File: config.mk
export PLATFORM = ihp-sg13g2
export DESIGN_NAME = mem_access_ctrl_flat
export DESIGN_NICKNAME = d
export VERILOG_FILES = /design/src/rtl/mem_access_ctrl_if.sv /design/src/rtl/mem_access_ctrl.sv /design/src/flat_wrapper.sv
export SDC_FILE = /design/constraint.sdc
export NUM_CORES = 1
export LEC_CHECK = 0
export BUFFER_PORTS_ARGS = -buffer_cell sg13g2_buf_2
export CAP_MARGIN = 20
export CORE_MARGIN = 25
export CORE_UTILIZATION = 46
export CTS_CLUSTER_DIAMETER = 200
export DETAILED_ROUTE_END_ITERATION = 7
export PLACE_DENSITY = 0.74
export SYNTH_ARGS = -nofsm -noshare
export SYNTH_HDL_FRONTEND = slang
export SYNTH_SLANG_ARGS = --single-unit
export TNS_END_PERCENT = 50
File: constraint.sdc
create_clock -name clk -period 4.3 [get_ports clk]
set_clock_uncertainty 0.1 [all_clocks]
set_input_delay 0.86 -clock clk [delete_from_list [all_inputs] [get_ports clk]]
set_output_delay 0.86 -clock clk [all_outputs]
set_load 0.005 [all_outputs]
File: src/rtl/mem_access_ctrl_if.sv
// Request/response and memory-side bus of mem_access_ctrl.
// slave = the controller, master = the requester / memory model side.
interface mem_access_ctrl_if #(parameter int ADDR_W = 32);
   logic              Req_valid;
   logic              Req_ready;
   logic [6:0]        Opcode;
   logic [2:0]        Funct3;
   logic [ADDR_W-1:0] A;
   logic [31:0]       Wdata;
   logic [ADDR_W-1:0] Mem_addr;
   logic [31:0]       Mem_wdata;
   logic [3:0]        Dmem_enable;
   logic [3:0]        Imem_enable;
   logic [3:0]        Io_trans;
   logic              Io_recv;
   logic [31:0]       Dmem_rdata;
   logic [31:0]       Io_rdata;
   logic              Io_ready;
   logic              Resp_valid;
   logic [31:0]       Rdata;
   logic              Err;

   modport slave (
      input  Req_valid, Opcode, Funct3, A, Wdata, Dmem_rdata, Io_rdata, Io_ready,
      output Req_ready, Mem_addr, Mem_wdata, Dmem_enable, Imem_enable, Io_trans,
             Io_recv, Resp_valid, Rdata, Err
   );
   modport master (
      output Req_valid, Opcode, Funct3, A, Wdata, Dmem_rdata, Io_rdata, Io_ready,
      input  Req_ready, Mem_addr, Mem_wdata, Dmem_enable, Imem_enable, Io_trans,
             Io_recv, Resp_valid, Rdata, Err
   );
endinterface

File: src/rtl/mem_access_ctrl.sv
// Load/store controller fanning requests out to dmem, imem and IO regions.
// Optional MEMCTL_MISALIGN_TRAP_EN: misaligned half/word accesses respond with Err.
module mem_access_ctrl #(
   parameter int ADDR_W     = 32,
   parameter int IO_TIMEOUT = 15
) (
   input logic              clk,
   input logic              rst,
   mem_access_ctrl_if.slave bus
);
   localparam logic [6:0] OP_LOAD  = 7'b0000011;
   localparam logic [6:0] OP_STORE = 7'b0100011;
   localparam logic [7:0] TO_LAST  = 8'(IO_TIMEOUT - 1);

   typedef enum logic [1:0] {IDLE, ACCESS, IO_WAIT, RESP} state_t;

   function automatic logic [31:0] load_ext(input logic [31:0] w, input logic [2:0] f3,
                                            input logic [1:0] off);
      logic [31:0] s;
      logic [31:0] r;
      s = w >> {off, 3'b000};
      case (f3)
         3'b000:  r = {{24{s[7]}}, s[7:0]};
         3'b100:  r = {24'b0, s[7:0]};
         3'b001:  r = {{16{s[15]}}, s[15:0]};
         3'b101:  r = {16'b0, s[15:0]};
         default: r = w;
      endcase
      return r;
   endfunction

   state_t            state_q, state_d;
   logic              ld_q, ld_d, dld_q, dld_d, io_q, io_d, mis_q, mis_d;
   logic [2:0]        f3_q, f3_d;
   logic [1:0]        off_q, off_d;
   logic [7:0]        cnt_q, cnt_d;
   logic [ADDR_W-1:0] addr_q, addr_d;
   logic [31:0]       wdata_q, wdata_d, rdata_q, rdata_d;
   logic [3:0]        dmem_en_q, dmem_en_d, imem_en_q, imem_en_d, io_trans_q, io_trans_d;
   logic              io_recv_q, io_recv_d, resp_valid_q, resp_valid_d, err_q, err_d;

   // Decode of the incoming request; captured into the _q fields on accept.
   logic              req_ld, req_st, req_mis, hit_d, hit_i, hit_io;
   logic [ADDR_W-1:0] a_eff;
   logic [3:0]        req_mask;
   logic [31:0]       req_wdata;

   always_comb begin
      req_ld  = (bus.Opcode == OP_LOAD);
      req_st  = (bus.Opcode == OP_STORE);
      a_eff   = bus.A;
      req_mis = 1'b0;
      case (bus.Funct3[1:0])
         2'b00: ;
         2'b01: begin
`ifdef MEMCTL_MISALIGN_TRAP_EN
            req_mis = bus.A[0];
`else
            a_eff[0] = 1'b0;
`endif
         end
         default: begin
`ifdef MEMCTL_MISALIGN_TRAP_EN
            req_mis = (bus.A[1:0] != 2'b00);
`else
            a_eff[1:0] = 2'b00;
`endif
         end
      endcase
      req_mis = req_mis && (req_ld || req_st);
      hit_d   = !a_eff[31] && a_eff[28];
      hit_i   = !a_eff[31] && a_eff[29];
      hit_io  = (a_eff[31:28] == 4'b1000);
      case (bus.Funct3[1:0])
         2'b00:   begin req_mask = 4'b0001 << a_eff[1:0];         req_wdata = {4{bus.Wdata[7:0]}};  end
         2'b01:   begin req_mask = 4'b0011 << {a_eff[1], 1'b0};   req_wdata = {2{bus.Wdata[15:0]}}; end
         default: begin req_mask = 4'b1111;                       req_wdata = bus.Wdata;            end
      endcase
   end

   always_comb begin
      state_d      = state_q;
      ld_d         = ld_q;
      dld_d        = dld_q;
      io_d         = io_q;
      mis_d        = mis_q;
      f3_d         = f3_q;
      off_d        = off_q;
      cnt_d        = cnt_q;
      addr_d       = addr_q;
      wdata_d      = wdata_q;
      rdata_d      = rdata_q;
      dmem_en_d    = dmem_en_q;
      imem_en_d    = imem_en_q;
      io_trans_d   = io_trans_q;
      io_recv_d    = io_recv_q;
      resp_valid_d = 1'b0;
      err_d        = err_q;
      case (state_q)
         IDLE: begin
            err_d      = 1'b0;
            dmem_en_d  = '0;
            imem_en_d  = '0;
            io_trans_d = '0;
            io_recv_d  = 1'b0;
            if (bus.Req_valid) begin
               state_d = ACCESS;
               ld_d    = req_ld;
               dld_d   = req_ld && hit_d && !req_mis;
               io_d    = (req_ld || req_st) && hit_io && !req_mis;
               mis_d   = req_mis;
               f3_d    = bus.Funct3;
               off_d   = a_eff[1:0];
               addr_d  = a_eff;
               wdata_d = req_wdata;
               rdata_d = '0;
               if (req_st && !req_mis) begin
                  dmem_en_d  = hit_d  ? req_mask : 4'b0;
                  imem_en_d  = hit_i  ? req_mask : 4'b0;
                  io_trans_d = hit_io ? req_mask : 4'b0;
               end
               io_recv_d = req_ld && hit_io && !req_mis;
            end
         end
         ACCESS: begin
            dmem_en_d = '0;
            imem_en_d = '0;
            if (io_q) begin
               state_d = IO_WAIT;
               cnt_d   = '0;
            end else begin
               state_d      = RESP;
               resp_valid_d = 1'b1;
               err_d        = mis_q;
            end
         end
         IO_WAIT: begin
            // Io_ready takes priority over the timeout on the final cycle.
            if (bus.Io_ready || cnt_q == TO_LAST) begin
               state_d      = RESP;
               resp_valid_d = 1'b1;
               io_trans_d   = '0;
               io_recv_d    = 1'b0;
               err_d        = !bus.Io_ready;
               rdata_d      = (bus.Io_ready && ld_q) ? load_ext(bus.Io_rdata, f3_q, off_q) : '0;
            end else begin
               cnt_d = cnt_q + 8'd1;
            end
         end
         RESP: begin
            err_d   = 1'b0;
            state_d = IDLE;
         end
         default: state_d = IDLE;
      endcase
   end

   always_ff @(posedge clk or posedge rst) begin
      if (rst) begin
         state_q      <= IDLE;
         ld_q         <= 1'b0;
         dld_q        <= 1'b0;
         io_q         <= 1'b0;
         mis_q        <= 1'b0;
         f3_q         <= '0;
         off_q        <= '0;
         cnt_q        <= '0;
         addr_q       <= '0;
         wdata_q      <= '0;
         rdata_q      <= '0;
         dmem_en_q    <= '0;
         imem_en_q    <= '0;
         io_trans_q   <= '0;
         io_recv_q    <= 1'b0;
         resp_valid_q <= 1'b0;
         err_q        <= 1'b0;
      end else begin
         state_q      <= state_d;
         ld_q         <= ld_d;
         dld_q        <= dld_d;
         io_q         <= io_d;
         mis_q        <= mis_d;
         f3_q         <= f3_d;
         off_q        <= off_d;
         cnt_q        <= cnt_d;
         addr_q       <= addr_d;
         wdata_q      <= wdata_d;
         rdata_q      <= rdata_d;
         dmem_en_q    <= dmem_en_d;
         imem_en_q    <= imem_en_d;
         io_trans_q   <= io_trans_d;
         io_recv_q    <= io_recv_d;
         resp_valid_q <= resp_valid_d;
         err_q        <= err_d;
      end
   end

   // dmem read data arrives during RESP, so dmem loads bypass rdata_q.
   assign bus.Rdata       = (state_q == RESP && dld_q) ? load_ext(bus.Dmem_rdata, f3_q, off_q) : rdata_q;
   assign bus.Req_ready   = (state_q == IDLE);
   assign bus.Mem_addr    = addr_q;
   assign bus.Mem_wdata   = wdata_q;
   assign bus.Dmem_enable = dmem_en_q;
   assign bus.Imem_enable = imem_en_q;
   assign bus.Io_trans    = io_trans_q;
   assign bus.Io_recv     = io_recv_q;
   assign bus.Resp_valid  = resp_valid_q;
   assign bus.Err         = err_q;
endmodule

File: src/flat_wrapper.sv
// flat-port wrapper written by rule: the top's interface ports become plain ports
module mem_access_ctrl_flat 
#(
   parameter int ADDR_W     = 32,
   parameter int IO_TIMEOUT = 15
)
  (clk, rst, bus_Req_valid, bus_Opcode, bus_Funct3, bus_A, bus_Wdata, bus_Dmem_rdata, bus_Io_rdata, bus_Io_ready, bus_Req_ready, bus_Mem_addr, bus_Mem_wdata, bus_Dmem_enable, bus_Imem_enable, bus_Io_trans, bus_Io_recv, bus_Resp_valid, bus_Rdata, bus_Err);
  mem_access_ctrl_if #(.ADDR_W(ADDR_W)) bus_i ();
  input logic clk;
  input logic rst;
  input wire logic [$bits(bus_i.Req_valid)-1:0] bus_Req_valid;
  input wire logic [$bits(bus_i.Opcode)-1:0] bus_Opcode;
  input wire logic [$bits(bus_i.Funct3)-1:0] bus_Funct3;
  input wire logic [$bits(bus_i.A)-1:0] bus_A;
  input wire logic [$bits(bus_i.Wdata)-1:0] bus_Wdata;
  input wire logic [$bits(bus_i.Dmem_rdata)-1:0] bus_Dmem_rdata;
  input wire logic [$bits(bus_i.Io_rdata)-1:0] bus_Io_rdata;
  input wire logic [$bits(bus_i.Io_ready)-1:0] bus_Io_ready;
  output wire logic [$bits(bus_i.Req_ready)-1:0] bus_Req_ready;
  output wire logic [$bits(bus_i.Mem_addr)-1:0] bus_Mem_addr;
  output wire logic [$bits(bus_i.Mem_wdata)-1:0] bus_Mem_wdata;
  output wire logic [$bits(bus_i.Dmem_enable)-1:0] bus_Dmem_enable;
  output wire logic [$bits(bus_i.Imem_enable)-1:0] bus_Imem_enable;
  output wire logic [$bits(bus_i.Io_trans)-1:0] bus_Io_trans;
  output wire logic [$bits(bus_i.Io_recv)-1:0] bus_Io_recv;
  output wire logic [$bits(bus_i.Resp_valid)-1:0] bus_Resp_valid;
  output wire logic [$bits(bus_i.Rdata)-1:0] bus_Rdata;
  output wire logic [$bits(bus_i.Err)-1:0] bus_Err;
  assign bus_i.Req_valid = bus_Req_valid;
  assign bus_i.Opcode = bus_Opcode;
  assign bus_i.Funct3 = bus_Funct3;
  assign bus_i.A = bus_A;
  assign bus_i.Wdata = bus_Wdata;
  assign bus_i.Dmem_rdata = bus_Dmem_rdata;
  assign bus_i.Io_rdata = bus_Io_rdata;
  assign bus_i.Io_ready = bus_Io_ready;
  assign bus_Req_ready = bus_i.Req_ready;
  assign bus_Mem_addr = bus_i.Mem_addr;
  assign bus_Mem_wdata = bus_i.Mem_wdata;
  assign bus_Dmem_enable = bus_i.Dmem_enable;
  assign bus_Imem_enable = bus_i.Imem_enable;
  assign bus_Io_trans = bus_i.Io_trans;
  assign bus_Io_recv = bus_i.Io_recv;
  assign bus_Resp_valid = bus_i.Resp_valid;
  assign bus_Rdata = bus_i.Rdata;
  assign bus_Err = bus_i.Err;
  mem_access_ctrl #(.ADDR_W(ADDR_W), .IO_TIMEOUT(IO_TIMEOUT)) u_core (.clk(clk), .rst(rst), .bus(bus_i));
endmodule
======== Word level (Yosys, flattened, before mapping) ========
Cells that the tools add are included.
operators by class
  $add $sub $neg .......................... 1
  eq/ne operators ......................... 16
  shift operators ......................... 4
  multiplexer cells ....................... 40
  reductions and logical operators ........ 25
operator list
  kind                   number
  $pmux W32 S4           2
  $mux W32               4
  $pmux W32 S2           2
  $shr A32 B5 Y16        2
  $mux W4                10
  $pmux W4 S2            4
  $mux W8                2
  $pmux W8 S2            1
  $mux W1                9
  $add A8 B1 Y8 const B  1
  $eq A8 B4 Y1 const B   1
  $pmux W2 S4            1
  $reduce_and A2 Y1      4
  $eq A7 B2 Y1 const B   1
  $eq A7 B6 Y1 const B   1
  $logic_and A1 B1 Y1    7
  $eq A3 B3 Y1 const B   2
  $ne A2 B2 Y1 const B   3
  $reduce_and A3 Y1      2
  $reduce_bool A2 Y1     3
  $eq A2 B1 Y1 const B   2
  $eq A2 B2 Y1 const B   2
  $eq A4 B4 Y1 const B   1
  $logic_not A2 Y1       2
  other kinds (11)       17
word-level totals
  register bits ........................... 129
  output and inout bits ................... 112
  logic and storage cells ................. 102

======== Depth between registers and ports, before layout ========
Gate-level depths: netlist of the first run.
  word-level depth ........................ 9
  gate-level depth with buffers ........... 9
  depth with buffers taken out ............ 5

======== Worst setup path after synthesis of the first run ========
Ideal clock, no wire load.
  path type ............................... input -> output
  from .................................... input port bus_Dmem_rdata[23]
  to ...................................... output port bus_Rdata[16]
  arrival ................................. 1.511 ns
  path slack .............................. 1.829 ns
  stages .................................. 6
  path buffers ............................ 1
  cells stage by stage .................... nor2b_1 a21oi_1 a221oi_1 nor2_2 buf_2 a22oi_1
between the ends
  longest elaborated chain between the ends .. 3
RTL lines
  what                line                    text
  start: declaration  flat_wrapper.sv:16      input wire logic [$bits(bus_i.Dmem_rdata)-1:0] bus_Dmem_rdata;
  $shr A32 B5 Y16     mem_access_ctrl.sv:21   s = w >> {off, 3'b000};
  $pmux W32 S4        mem_access_ctrl.sv:22   case (f3)
  $mux W32            mem_access_ctrl.sv:199  assign bus.Rdata = (state_q == RESP && dld_q) ? load_ext(bus.Dmem_rdata, f3_q, off_q) : rdata_q;
  end: declaration    flat_wrapper.sv:27      output wire logic [$bits(bus_i.Rdata)-1:0] bus_Rdata;
No other way between the ends.

==> results of run 1 <==
metal layers:
| layer | GRT usage, % | vias to the layer above | wire length [µm] |
|---|---|---|---|
| Metal1 | - | 3468 | - |
| Metal2 | 21.1 | 3085 | 15800 |
| Metal3 | 17.4 | 175 | 17500 |
| Metal4 | 0.0923 | 8 | 1070 |
| Metal5 | 0 | - | 40 |
cells in the mapped netlist:
| cell type | number |
|---|---|
| nor4_2 | 2 |
| nor2b_1 | 16 |
| or2_1 | 3 |
| dfrbpq_1 | 127 |
| nand2b_1 | 39 |
| and3_1 | 2 |
| buf_8 | 4 |
| inv_2 | 2 |
| buf_16 | 1 |
| nand2b_2 | 1 |
| a21oi_1 | 68 |
| nand4_1 | 6 |
| nand3_1 | 6 |
| nor3_2 | 1 |
| a21oi_2 | 1 |
| a21o_1 | 11 |
| nor2b_2 | 1 |
| mux2_1 | 61 |
| nor2_1 | 33 |
| buf_2 | 20 |
| buf_4 | 5 |
| and2_1 | 27 |
| a22oi_1 | 54 |
| mux4_1 | 1 |
| and4_1 | 2 |
| nor3_1 | 5 |
| nand2_1 | 93 |
| nor2_2 | 4 |
| inv_1 | 41 |
| o21ai_1 | 90 |
| buf_1 | 31 |
| a221oi_1 | 12 |
| nor4_1 | 8 |
cells by family after synthesis:
logic type	after synthesis	synth area share, %
simple gates	249	16.7
flops	127	49.0
buf+inv	104	6.75
mux	62	9.02
compound gates	236	18.5
cell type report:
type                            instances  area (µm²)  share of cell area (%)
Clock buffer                           49        1500                    9.11
Clock inverter                          1        5.44                  0.0330
Multi-Input combinational cell        547        5620                    34.0
Inverter                               43         238                    1.44
Timing Repair Buffer                  339        2920                    17.7
Sequential cell                       127        6220                    37.7
worst max-delay path by stage:
stage | startpoint | to | slack (ns) | cells past startpoint
floorplan | rst | u_core.bus.Dmem_enable[0] | 0.96 | 1
global placement | bus_Dmem_rdata[23] | bus_Rdata[30] | 1.46 | 9
detailed placement | bus_Dmem_rdata[23] | bus_Rdata[21] | 1.41 | 9
CTS | u_core.bus.Mem_addr[1] | bus_Rdata[21] | 1.31 | 10
global route | u_core.bus.Mem_addr[1] | bus_Rdata[20] | 1.14 | 10
finish | u_core.bus.Mem_addr[1] | bus_Rdata[21] | 1.29 | 10
through the flow:
stage	cell area, µm²	power [mW]	hold WS [ns]	setup slack [ns]
after detailed placement	15000	3.43	0.177	1.41
final	16500	4.95	0.178	1.29
after floorplan	12700	2.95	0.163	0.960
after global placement	15000	3.41	0.171	1.46
after CTS	16500	4.97	0.183	1.31
after global routing	16500	5.18	0.194	1.14
tightest hold or removal path, delay by kind of cell, from the launching register on:
kind	cells	cell delay, ns
AOI/OAI and AO/OA	1	0.04
DFF	1	0.17
and+or+nand+nor	1	0.03
power by group:
group | internal, mW | switching [mW]
Combinational | 0.557 | 0.651
Sequential | 2.06 | 0.139
Clock | 1.10 | 0.438
state kept, by name (all words and copies together), names as in the netlist:
signal and cells:
u_core.bus.Dmem_enable 4, u_core.bus.Mem_wdata 32, u_core.bus.Imem_enable 4, u_core.state_q 2, u_core.io_q 1, u_core.bus.Err 1
u_core.bus.Io_recv 1, u_core.dld_q 1, u_core.bus.Resp_valid 1, u_core.bus.Mem_addr 32, u_core.ld_q 1, u_core.rdata_q 32
u_core.cnt_q 8, u_core.bus.Io_trans 4, u_core.f3_q 3
==> impl_metrics.json, run 1 <==
{
  "grt_setup_unrepaired": "no",
  "root_buffer": "buf_8",
  "r2r-end": "u_core.rdata_q[19]",
  "grtUsageTotal_pct": 9.56,
  "worstHoldEndpoint": "u_core.bus.Mem_wdata[27]",
  "core_um2": 26900,
  "synth.area.top_cells": "dfrbpq_1 (49%), mux2_1 (8.7%), o21ai_1 (6.4%)",
  "drt_iter0_drc": 456,
  "post_drt_via_cell_ratio": 6.09,
  "die-area_um2": 46700,
  "power.density_nw_per_um2": 300,
  "synth_top_area_share_pct": 49.0,
  "start_util_pct": 47.2,
  "cts_buffers": 49,
  "cp-start-kind": "flip-flop",
  "io_pins": 254,
  "diodes": 0,
  "finalCritPeriodShare_pct": 69.9,
  "r2r_slack_ns": 2.55,
  "crit_buf_inv": 5,
  "clk_path_buf_depth": 3,
  "chipHeight_um": 216,
  "rows": 43,
  "area_delta_synth_final_pct": 30.0,
  "final-instance-count-excl-fill": 1106,
  "yosysWarnings": 1,
  "finalHoldViolations": 0,
  "drtAntennaViolNets": 0,
  "whs_path_depth": 2,
  "clk_latency_ns": 0.36,
  "max_freq_mhz": 333,
  "drive_gt1_share_pct": 28.4,
  "taps": 0,
  "post_cts_resized": 0,
  "place_inst": 1056,
  "ys_ff_latch": 127,
  "reg2reg_from": "u_core.cnt_q[4]",
  "crit_required_ns": 3.34,
  "fin_tns_setup_ns": 0,
  "status": "finished, violations left",
  "crit_type": "reg2out",
  "path_max_fanout": 8,
  "gp_congestion": 0.600,
  "post-cts-setup-buffers": 0,
  "tritoncts": "built",
  "relSlewSlack_pct": 80.4,
  "routedWlPerCell_um": 31.2,
  "vias": 6736,
  "grt_pass1_wl_um": 51200,
  "reg2reg_depth": 7,
  "slowest_delay_ns": 0.23,
  "min_period_ns": 3.01,
  "critical_path.most_common_cell": "buf_1",
  "wl_um": 34500,
  "cts.clk_slew.worst_paths_ns": 0.02,
  "hpwl_um": 28600,
  "hold_class": "reg2reg",
  "critical_path_arrival_ns": 2.05,
  "min-delay-start": "u_core.bus.Mem_wdata[27]",
  "ctsHoldBuffers": 0,
  "critPathCaptureType": "primary output",
  "nets": 1249,
  "grt_pass1_vias": 7101,
  "worstPathCellList": "buf_1, buf_1, mux2_1, nand2b_1, a221oi_1, nor2_2, buf_1, buf_1, a22oi_1, buf_2",
  "p_leak_nw": 769,
  "slowest_stage": "buf_1",
  "postSynthNetCount": 920,
  "post-route-util_pct": 61.3,
  "final_common_cell": "buf_2",
  "synth_cell_type_count": 33,
  "finalSetupViolCount": 0,
  "fp.dieW_um": 216,
  "htreeDepth": 5,
  "slew_viol_final": 0,
  "grt.overflow.total": 0,
  "route.detailed.drc": 0,
  "port_buffers": 253,
  "fanout_violations": 1,
  "grt_antenna_before_repair": 0,
  "drv_cap": 0,
  "syn_area_per_cell_um2": 16.3,
  "dr.pass1.iters": 5,
  "grt_max_degree": 17,
  "violations": "max-fanout violations",
  "fillers": 1413,
  "crit_family": "buffers and inverters",
  "yosysTopAreaCell": "dfrbpq_1",
  "netlist_area_um2": 12700,
  "numClockSinks": 127,
  "final_cell_mix": "buf_2 (253), dfrbpq_1 (127), nand2_1 (93), o21ai_1 (90), buf_1 (86)",
  "worstMarginPinSlew_ns": 0.492,
  "ir_worst_vdd_mv": 2.36,
  "synth_seq_area_share_pct": 49.0,
  "syn_inst": 778
}
Note: power is estimated with default switching activity, not from simulation.
==> run 2: changes to the inputs <==
--- a/config.mk
+++ b/config.mk
@@ -11,7 +11,7 @@
 export CORE_UTILIZATION = 46
 export CTS_CLUSTER_DIAMETER = 200
 export DETAILED_ROUTE_END_ITERATION = 7
-export PLACE_DENSITY = 0.74
+export PLACE_DENSITY = 0.77
 export SYNTH_ARGS = -nofsm -noshare
 export SYNTH_HDL_FRONTEND = slang
 export SYNTH_SLANG_ARGS = --single-unit
==> constraint.sdc (replaced) <==
create_clock -name clk -period 2.5 [get_ports clk]
set_clock_uncertainty 0.1 [all_clocks]
set_input_delay 0.5 -clock clk [delete_from_list [all_inputs] [get_ports clk]]
set_output_delay 0.5 -clock clk [all_outputs]
set_load 0.005 [all_outputs]
==> run 2 against run 1 <==
- critical path type unchanged
- largest power group unchanged
- count of clock-buffer cells in the layout unchanged
- power grew 73%
- sequential cell count is the same
- via count is 1.0% higher
- the run still ends with max-fanout violations unresolved
- combinational power is 75% higher
- highest routed layer is now Metal4
- sequential share of layout area down 0.14 points
==> impl_metrics.json, run 2 (same netlist as run 1, synthesis figures left out) <==
{
  "status": "finished, violations left",
  "violations": "max-fanout violations",
  "finalHoldViolations": 0,
  "diodes": 0,
  "root_buffer": "buf_8",
  "cp-start-kind": "flip-flop",
  "hpwl_um": 28700,
  "post-cts-setup-buffers": 0,
  "final_cell_mix": "buf_2 (255), dfrbpq_1 (127), nand2_1 (93), o21ai_1 (90), buf_1 (90)",
  "reg2reg_from": "u_core.cnt_q[4]",
  "critical_path.endpoint": "bus_Rdata[21]",
  "cts.clk_slew.worst_paths_ns": 0.02,
  "wl_metal3_um": 17500,
  "finalSetupViolCount": 0,
  "numClockSinks": 127,
  "critical_path_arrival_ns": 1.71,
  "r2r_slack_ns": 0.89,
  "min_period_ns": 2.31,
  "p_switching_mw": 2.13,
  "gp_congestion": 0.610,
  "whs_path_depth": 2,
  "ir_worst_vdd_mv": 5.64,
  "path_max_fanout": 8,
  "ctsHoldBuffers": 0,
  "start_util_pct": 47.2,
  "fp.dieW_um": 216,
  "clk_path_buf_depth": 3,
  "io_pins": 254,
  "route.detailed.drc": 0,
  "core_um2": 26900,
  "post_drt_via_cell_ratio": 6.11,
  "vias": 6805,
  "dr.pass1.iters": 5,
  "post_cts_resized": 0,
  "crit_type": "reg2out",
  "power.density_nw_per_um2": 517,
  "r2r-end": "u_core.rdata_q[18]",
  "drtAntennaViolNets": 0,
  "wl_um": 34700,
  "taps": 0,
  "tritoncts": "built",
  "intPower_mw": 6.43,
  "switching_share_pct": 24.9,
  "drt_iter0_drc": 403,
  "fin_tns_setup_ns": 0,
  "grtUsageTotal_pct": 9.58,
  "routedWlPerCell_um": 31.2,
  "grt_pass1_vias": 7060,
  "final_common_cell": "buf_2",
  "fanout_violations": 1,
  "grt_setup_unrepaired": "no",
  "p_leak_nw": 777,
  "power_frac_comb_pct": 24.8,
  "hold_ws_ns": 0.178,
  "slew_viol_final": 0,
  "p_clk_share_pct": 30.9,
  "grt_antenna_before_repair": 0,
  "area_delta_synth_final_pct": 30.5,
  "grt_max_degree": 17,
  "nets": 1256,
  "drt-metal2-wl_um": 16100,
  "relSlewSlack_pct": 77.9,
  "crit_required_ns": 1.90,
  "critPathCaptureType": "primary output",
  "port_buffers": 253,
  "reg2reg_depth": 6,
  "grt.overflow.total": 0,
  "finalCritPeriodShare_pct": 92.5,
  "clk_latency_ns": 0.37,
  "hold_class": "reg2reg",
  "metal4_length_um": 1040,
  "grt_pass1_wl_um": 51000,
  "htreeDepth": 5,
  "pwr-share-seq_pct": 44.3,
  "worstMarginPinSlew_ns": 0.554,
  "drv_cap": 0,
  "rows": 43,
  "chipHeight_um": 216,
  "max_freq_mhz": 432,
  "die-area_um2": 46700,
  "drive_gt1_share_pct": 28.6,
  "cts_buffers": 49,
  "crit_path_start": "u_core.bus.Mem_addr[0]"
}
run 2: worst min-delay path by stage:
stage,startpoint,end,slack (ns)
finish,u_core.bus.Io_trans[0],u_core.bus.Io_trans[0],0.18
global route,u_core.bus.Mem_wdata[21],u_core.bus.Mem_wdata[21],0.19
CTS,u_core.bus.Io_trans[0],u_core.bus.Io_trans[0],0.18
detailed placement,u_core.bus.Io_trans[0],u_core.bus.Io_trans[0],0.17
global placement,u_core.bus.Io_trans[2],u_core.bus.Io_trans[2],0.17
floorplan,u_core.dld_q,u_core.dld_q,0.16
run 2: final cells by class:
class,count,area [µm²]
Clock buffer,49,1500
Clock inverter,1,5.44
Fill cell,1369,10300
Inverter,43,240
Multi-Input combinational cell,547,5620
Sequential cell,127,6220
Timing Repair Buffer,346,2980
run 2: through the flow:
stage	utilization, %	setup slack, ns	cell area (µm²)	instances	power (mW)
final	61.6	0.187	16600	1113	8.56
after global routing	61.6	0.0829	16600	1113	8.93
after CTS	61.6	0.213	16600	1113	8.57
after detailed placement	55.9	0.453	15100	1063	5.92
after global placement	55.9	0.524	15100	1063	5.88
after floorplan	-	0.580	12700	778	5.06
run 2: metal layers:
| metal | global-route usage (%) | vias to the layer above | share of wire, % |
|---|---|---|---|
| Metal3 | 17.3 | 198 | 51 |
| Metal1 | - | 3482 | - |
| Metal4 | 0.0554 | 0 | 3.0 |
| Metal5 | 0 | - | 0 |
| Metal2 | 21.3 | 3125 | 46 |
run 2: power groups by stage:
stage / Clock, mW / Sequential [mW] / Combinational, mW
global route: 2.77 / 3.84 / 2.31
finish: 2.65 / 3.79 / 2.12
CTS: 2.66 / 3.80 / 2.11
floorplan: 0 / 3.74 / 1.32
global placement: 0 / 3.80 / 2.08
detailed placement: 0 / 3.80 / 2.12
run 2: critical path: stages, from the launching register on:
cell and delay (ns):
dfrbpq_1 0.28, buf_1 0.16, and2_1 0.14, a21oi_1 0.07, a221oi_1 0.19, nor2_2 0.12, buf_1 0.16, a22oi_1 0.12
buf_2 0.11
==> run 3: changes to the inputs <==
--- a/config.mk
+++ b/config.mk
@@ -5,13 +5,14 @@
 export SDC_FILE = /design/constraint.sdc
 export NUM_CORES = 1
 export LEC_CHECK = 0
+export ABC_AREA = 1
 export BUFFER_PORTS_ARGS = -buffer_cell sg13g2_buf_2
 export CAP_MARGIN = 20
 export CORE_MARGIN = 25
 export CORE_UTILIZATION = 46
 export CTS_CLUSTER_DIAMETER = 200
 export DETAILED_ROUTE_END_ITERATION = 7
-export PLACE_DENSITY = 0.77
+export PLACE_DENSITY = 0.75
 export SYNTH_ARGS = -nofsm -noshare
 export SYNTH_HDL_FRONTEND = slang
 export SYNTH_SLANG_ARGS = --single-unit
==> run 3 against run 2 <==
- the flow still finishes with violations (max-fanout violations)
- synthesized area is 8.6% higher
- clock power hardly changed
- power is 1.2% higher
- non-clock buffer count is 5 lower
- global-route usage is 0.27 points higher
- sequential share of layout area is 1.9 points lower
- die area is 6.6% higher
- register-to-register slack worse by 0.10 ns
- via count is 11% higher
- fmax is 0.66% lower
- core utilization is 2.1 points lower
- hold slack better by 0.0074 ns
==> impl_metrics.json, run 3 <==
{
  "grtUsageTotal_pct": 9.86,
  "vias": 7526,
  "hpwl_um": 31100,
  "relSlewSlack_pct": 85.5,
  "grt_pass1_vias": 7703,
  "tritoncts": "built",
  "nets": 1448,
  "grt_max_degree": 17,
  "path_max_fanout": 8,
  "port_buffers": 253,
  "min_period_ns": 2.33,
  "cts.clk_slew.worst_paths_ns": 0.03,
  "synth.area.top_cells": "dfrbpq_1 (45%), nand2_1 (14%), nor2_1 (4.9%)",
  "synth_top_area_share_pct": 45.1,
  "grt_pass1_wl_um": 54300,
  "ys_ff_latch": 127,
  "die-area_um2": 49800,
  "post-cts-setup-buffers": 0,
  "start_util_pct": 47.0,
  "gp_congestion": 0.580,
  "taps": 0,
  "drive_gt1_share_pct": 30.0,
  "p_leak_nw": 860,
  "grt.overflow.total": 0,
  "syn_area_per_cell_um2": 14.2,
  "fin_tns_setup_ns": 0,
  "wl_um": 37300,
  "ir_worst_vdd_mv": 26.7,
  "critical_path_arrival_ns": 1.73,
  "synth_ff_type": "dfrbpq_1",
  "wl_metal3_um": 17300,
  "drv_cap": 0,
  "ys_top_cells_by_count": "nand2_1 (259), dfrbpq_1 (127), nor2_1 (94)",
  "ctsHoldBuffers": 0,
  "routedWlPerCell_um": 28.6,
  "final_common_cell": "buf_2",
  "status": "finished, violations left",
  "io_pins": 254,
  "final-instance-count-excl-fill": 1305,
  "core_um2": 29300,
  "finalSetupViolCount": 0,
  "area_delta_synth_final_pct": 26.5,
  "grt_setup_unrepaired": "no",
  "violations": "max-fanout violations",
  "netlist_area_um2": 13800,
  "synth_cell_type_count": 26,
  "synth_seq_area_share_pct": 45.1,
  "drtAntennaViolNets": 0,
  "root_buffer": "buf_8",
  "max_freq_mhz": 429,
  "cts_buffers": 49,
  "syn_inst": 971,
  "fp.dieW_um": 223,
  "post_drt_via_cell_ratio": 5.77,
  "power.density_nw_per_um2": 497,
  "worstMarginPinSlew_ns": 0.365,
  "final_area_um2": 17400,
  "metal4_length_um": 1570,
  "cp-start-kind": "flip-flop",
  "critPathCaptureType": "primary output",
  "crit_type": "reg2out",
  "postSynthNetCount": 1113,
  "route.detailed.drc": 0,
  "crit_required_ns": 1.90,
  "finalHoldViolations": 0,
  "final_cell_mix": "buf_2 (260), nand2_1 (259), dfrbpq_1 (127), nor2_1 (94), inv_1 (82)",
  "yosysTopAreaCell": "dfrbpq_1",
  "fanout_violations": 1,
  "post_cts_resized": 0,
  "dr.pass1.iters": 5,
  "drt_iter0_drc": 460,
  "place_inst": 1255,
  "grt_antenna_before_repair": 0,
  "diodes": 0,
  "hold_class": "reg2reg",
  "clk_path_buf_depth": 3,
  "numClockSinks": 127,
  "slew_viol_final": 0,
  "post-route-util_pct": 59.5,
  "finalCritPeriodShare_pct": 93.1,
  "clk_latency_ns": 0.37,
  "htreeDepth": 5,
  "hold_ws_ns": 0.185,
  "r2r_slack_ns": 0.79,
  "drt-metal2-wl_um": 18400,
  "chipHeight_um": 223,
  "yosys.cell_count.top_type": "nand2_1",
  "rows": 45,
  "yosysWarnings": 1,
  "placed_area_um2": 15900
}
[run 3: kinds of logic after synthesis]
family,synth area share [%]
AND/OR/NAND/NOR,29.6
AO/OA/AOI/OAI,10.7
buffers and inverters,9.96
flip-flops,45.1
multiplexers,4.61
[run 3: critical path, cell delays in order (launching register included)]
cell      delay [ns]
dfrbpq_1        0.23
buf_2           0.15
nand2_1         0.07
inv_2           0.08
a22oi_1         0.13
nand3_1         0.12
nand2_2         0.10
buf_4           0.15
buf_4           0.14
nor2_2          0.04
nor2_1          0.07
buf_2           0.09
[run 3: path summary, 6_finish.rpt]
check                                         from                  endpoint  cells past startpoint
max in group asynchronous                      rst  u_core.bus.Mem_wdata[20]                      5
min in group asynchronous                      rst   u_core.bus.Mem_addr[13]                      2
hold / removal             u_core.bus.Mem_addr[28]   u_core.bus.Mem_addr[28]                      2
hold reg to reg            u_core.bus.Mem_addr[28]   u_core.bus.Mem_addr[28]                      2
setup reg to reg            u_core.bus.Mem_addr[1]         u_core.rdata_q[1]                     10
setup / recovery            u_core.bus.Mem_addr[1]             bus_Rdata[26]                     11
[run 3: stage by stage]
stage                     power, mW  worst slack (ns)
after CTS                      8.67            0.0811
after floorplan                5.29             0.580
after detailed placement       6.01             0.448
final                          8.66             0.172
after global routing           9.04            0.0291
after global placement         5.96             0.489
[run 3: routing by layer]
| layer | vias up | GRT usage (%) | part of all wire (%) |
|---|---|---|---|
| Metal4 | 4 | 0.268 | 4.2 |
| Metal3 | 199 | 16.2 | 46 |
| Metal5 | - | 0 | 0.011 |
| Metal1 | 3883 | - | - |
| Metal2 | 3440 | 23.8 | 49 |
[run 3: cell type report]
type	instances	area (µm²)
inverter	93	553
fill	1600	11900
clock inverter	1	5.44
timing repair buffer	341	2960
sequential	127	6220
multi-input combinational	694	6190
clock buffer	49	1500
[run 3: report_power, final]
group	internal, mW	total (mW)	switching, mW
logic	0.930	2.25	1.32
registers	3.53	3.76	0.222
clock network	1.89	2.65	0.757
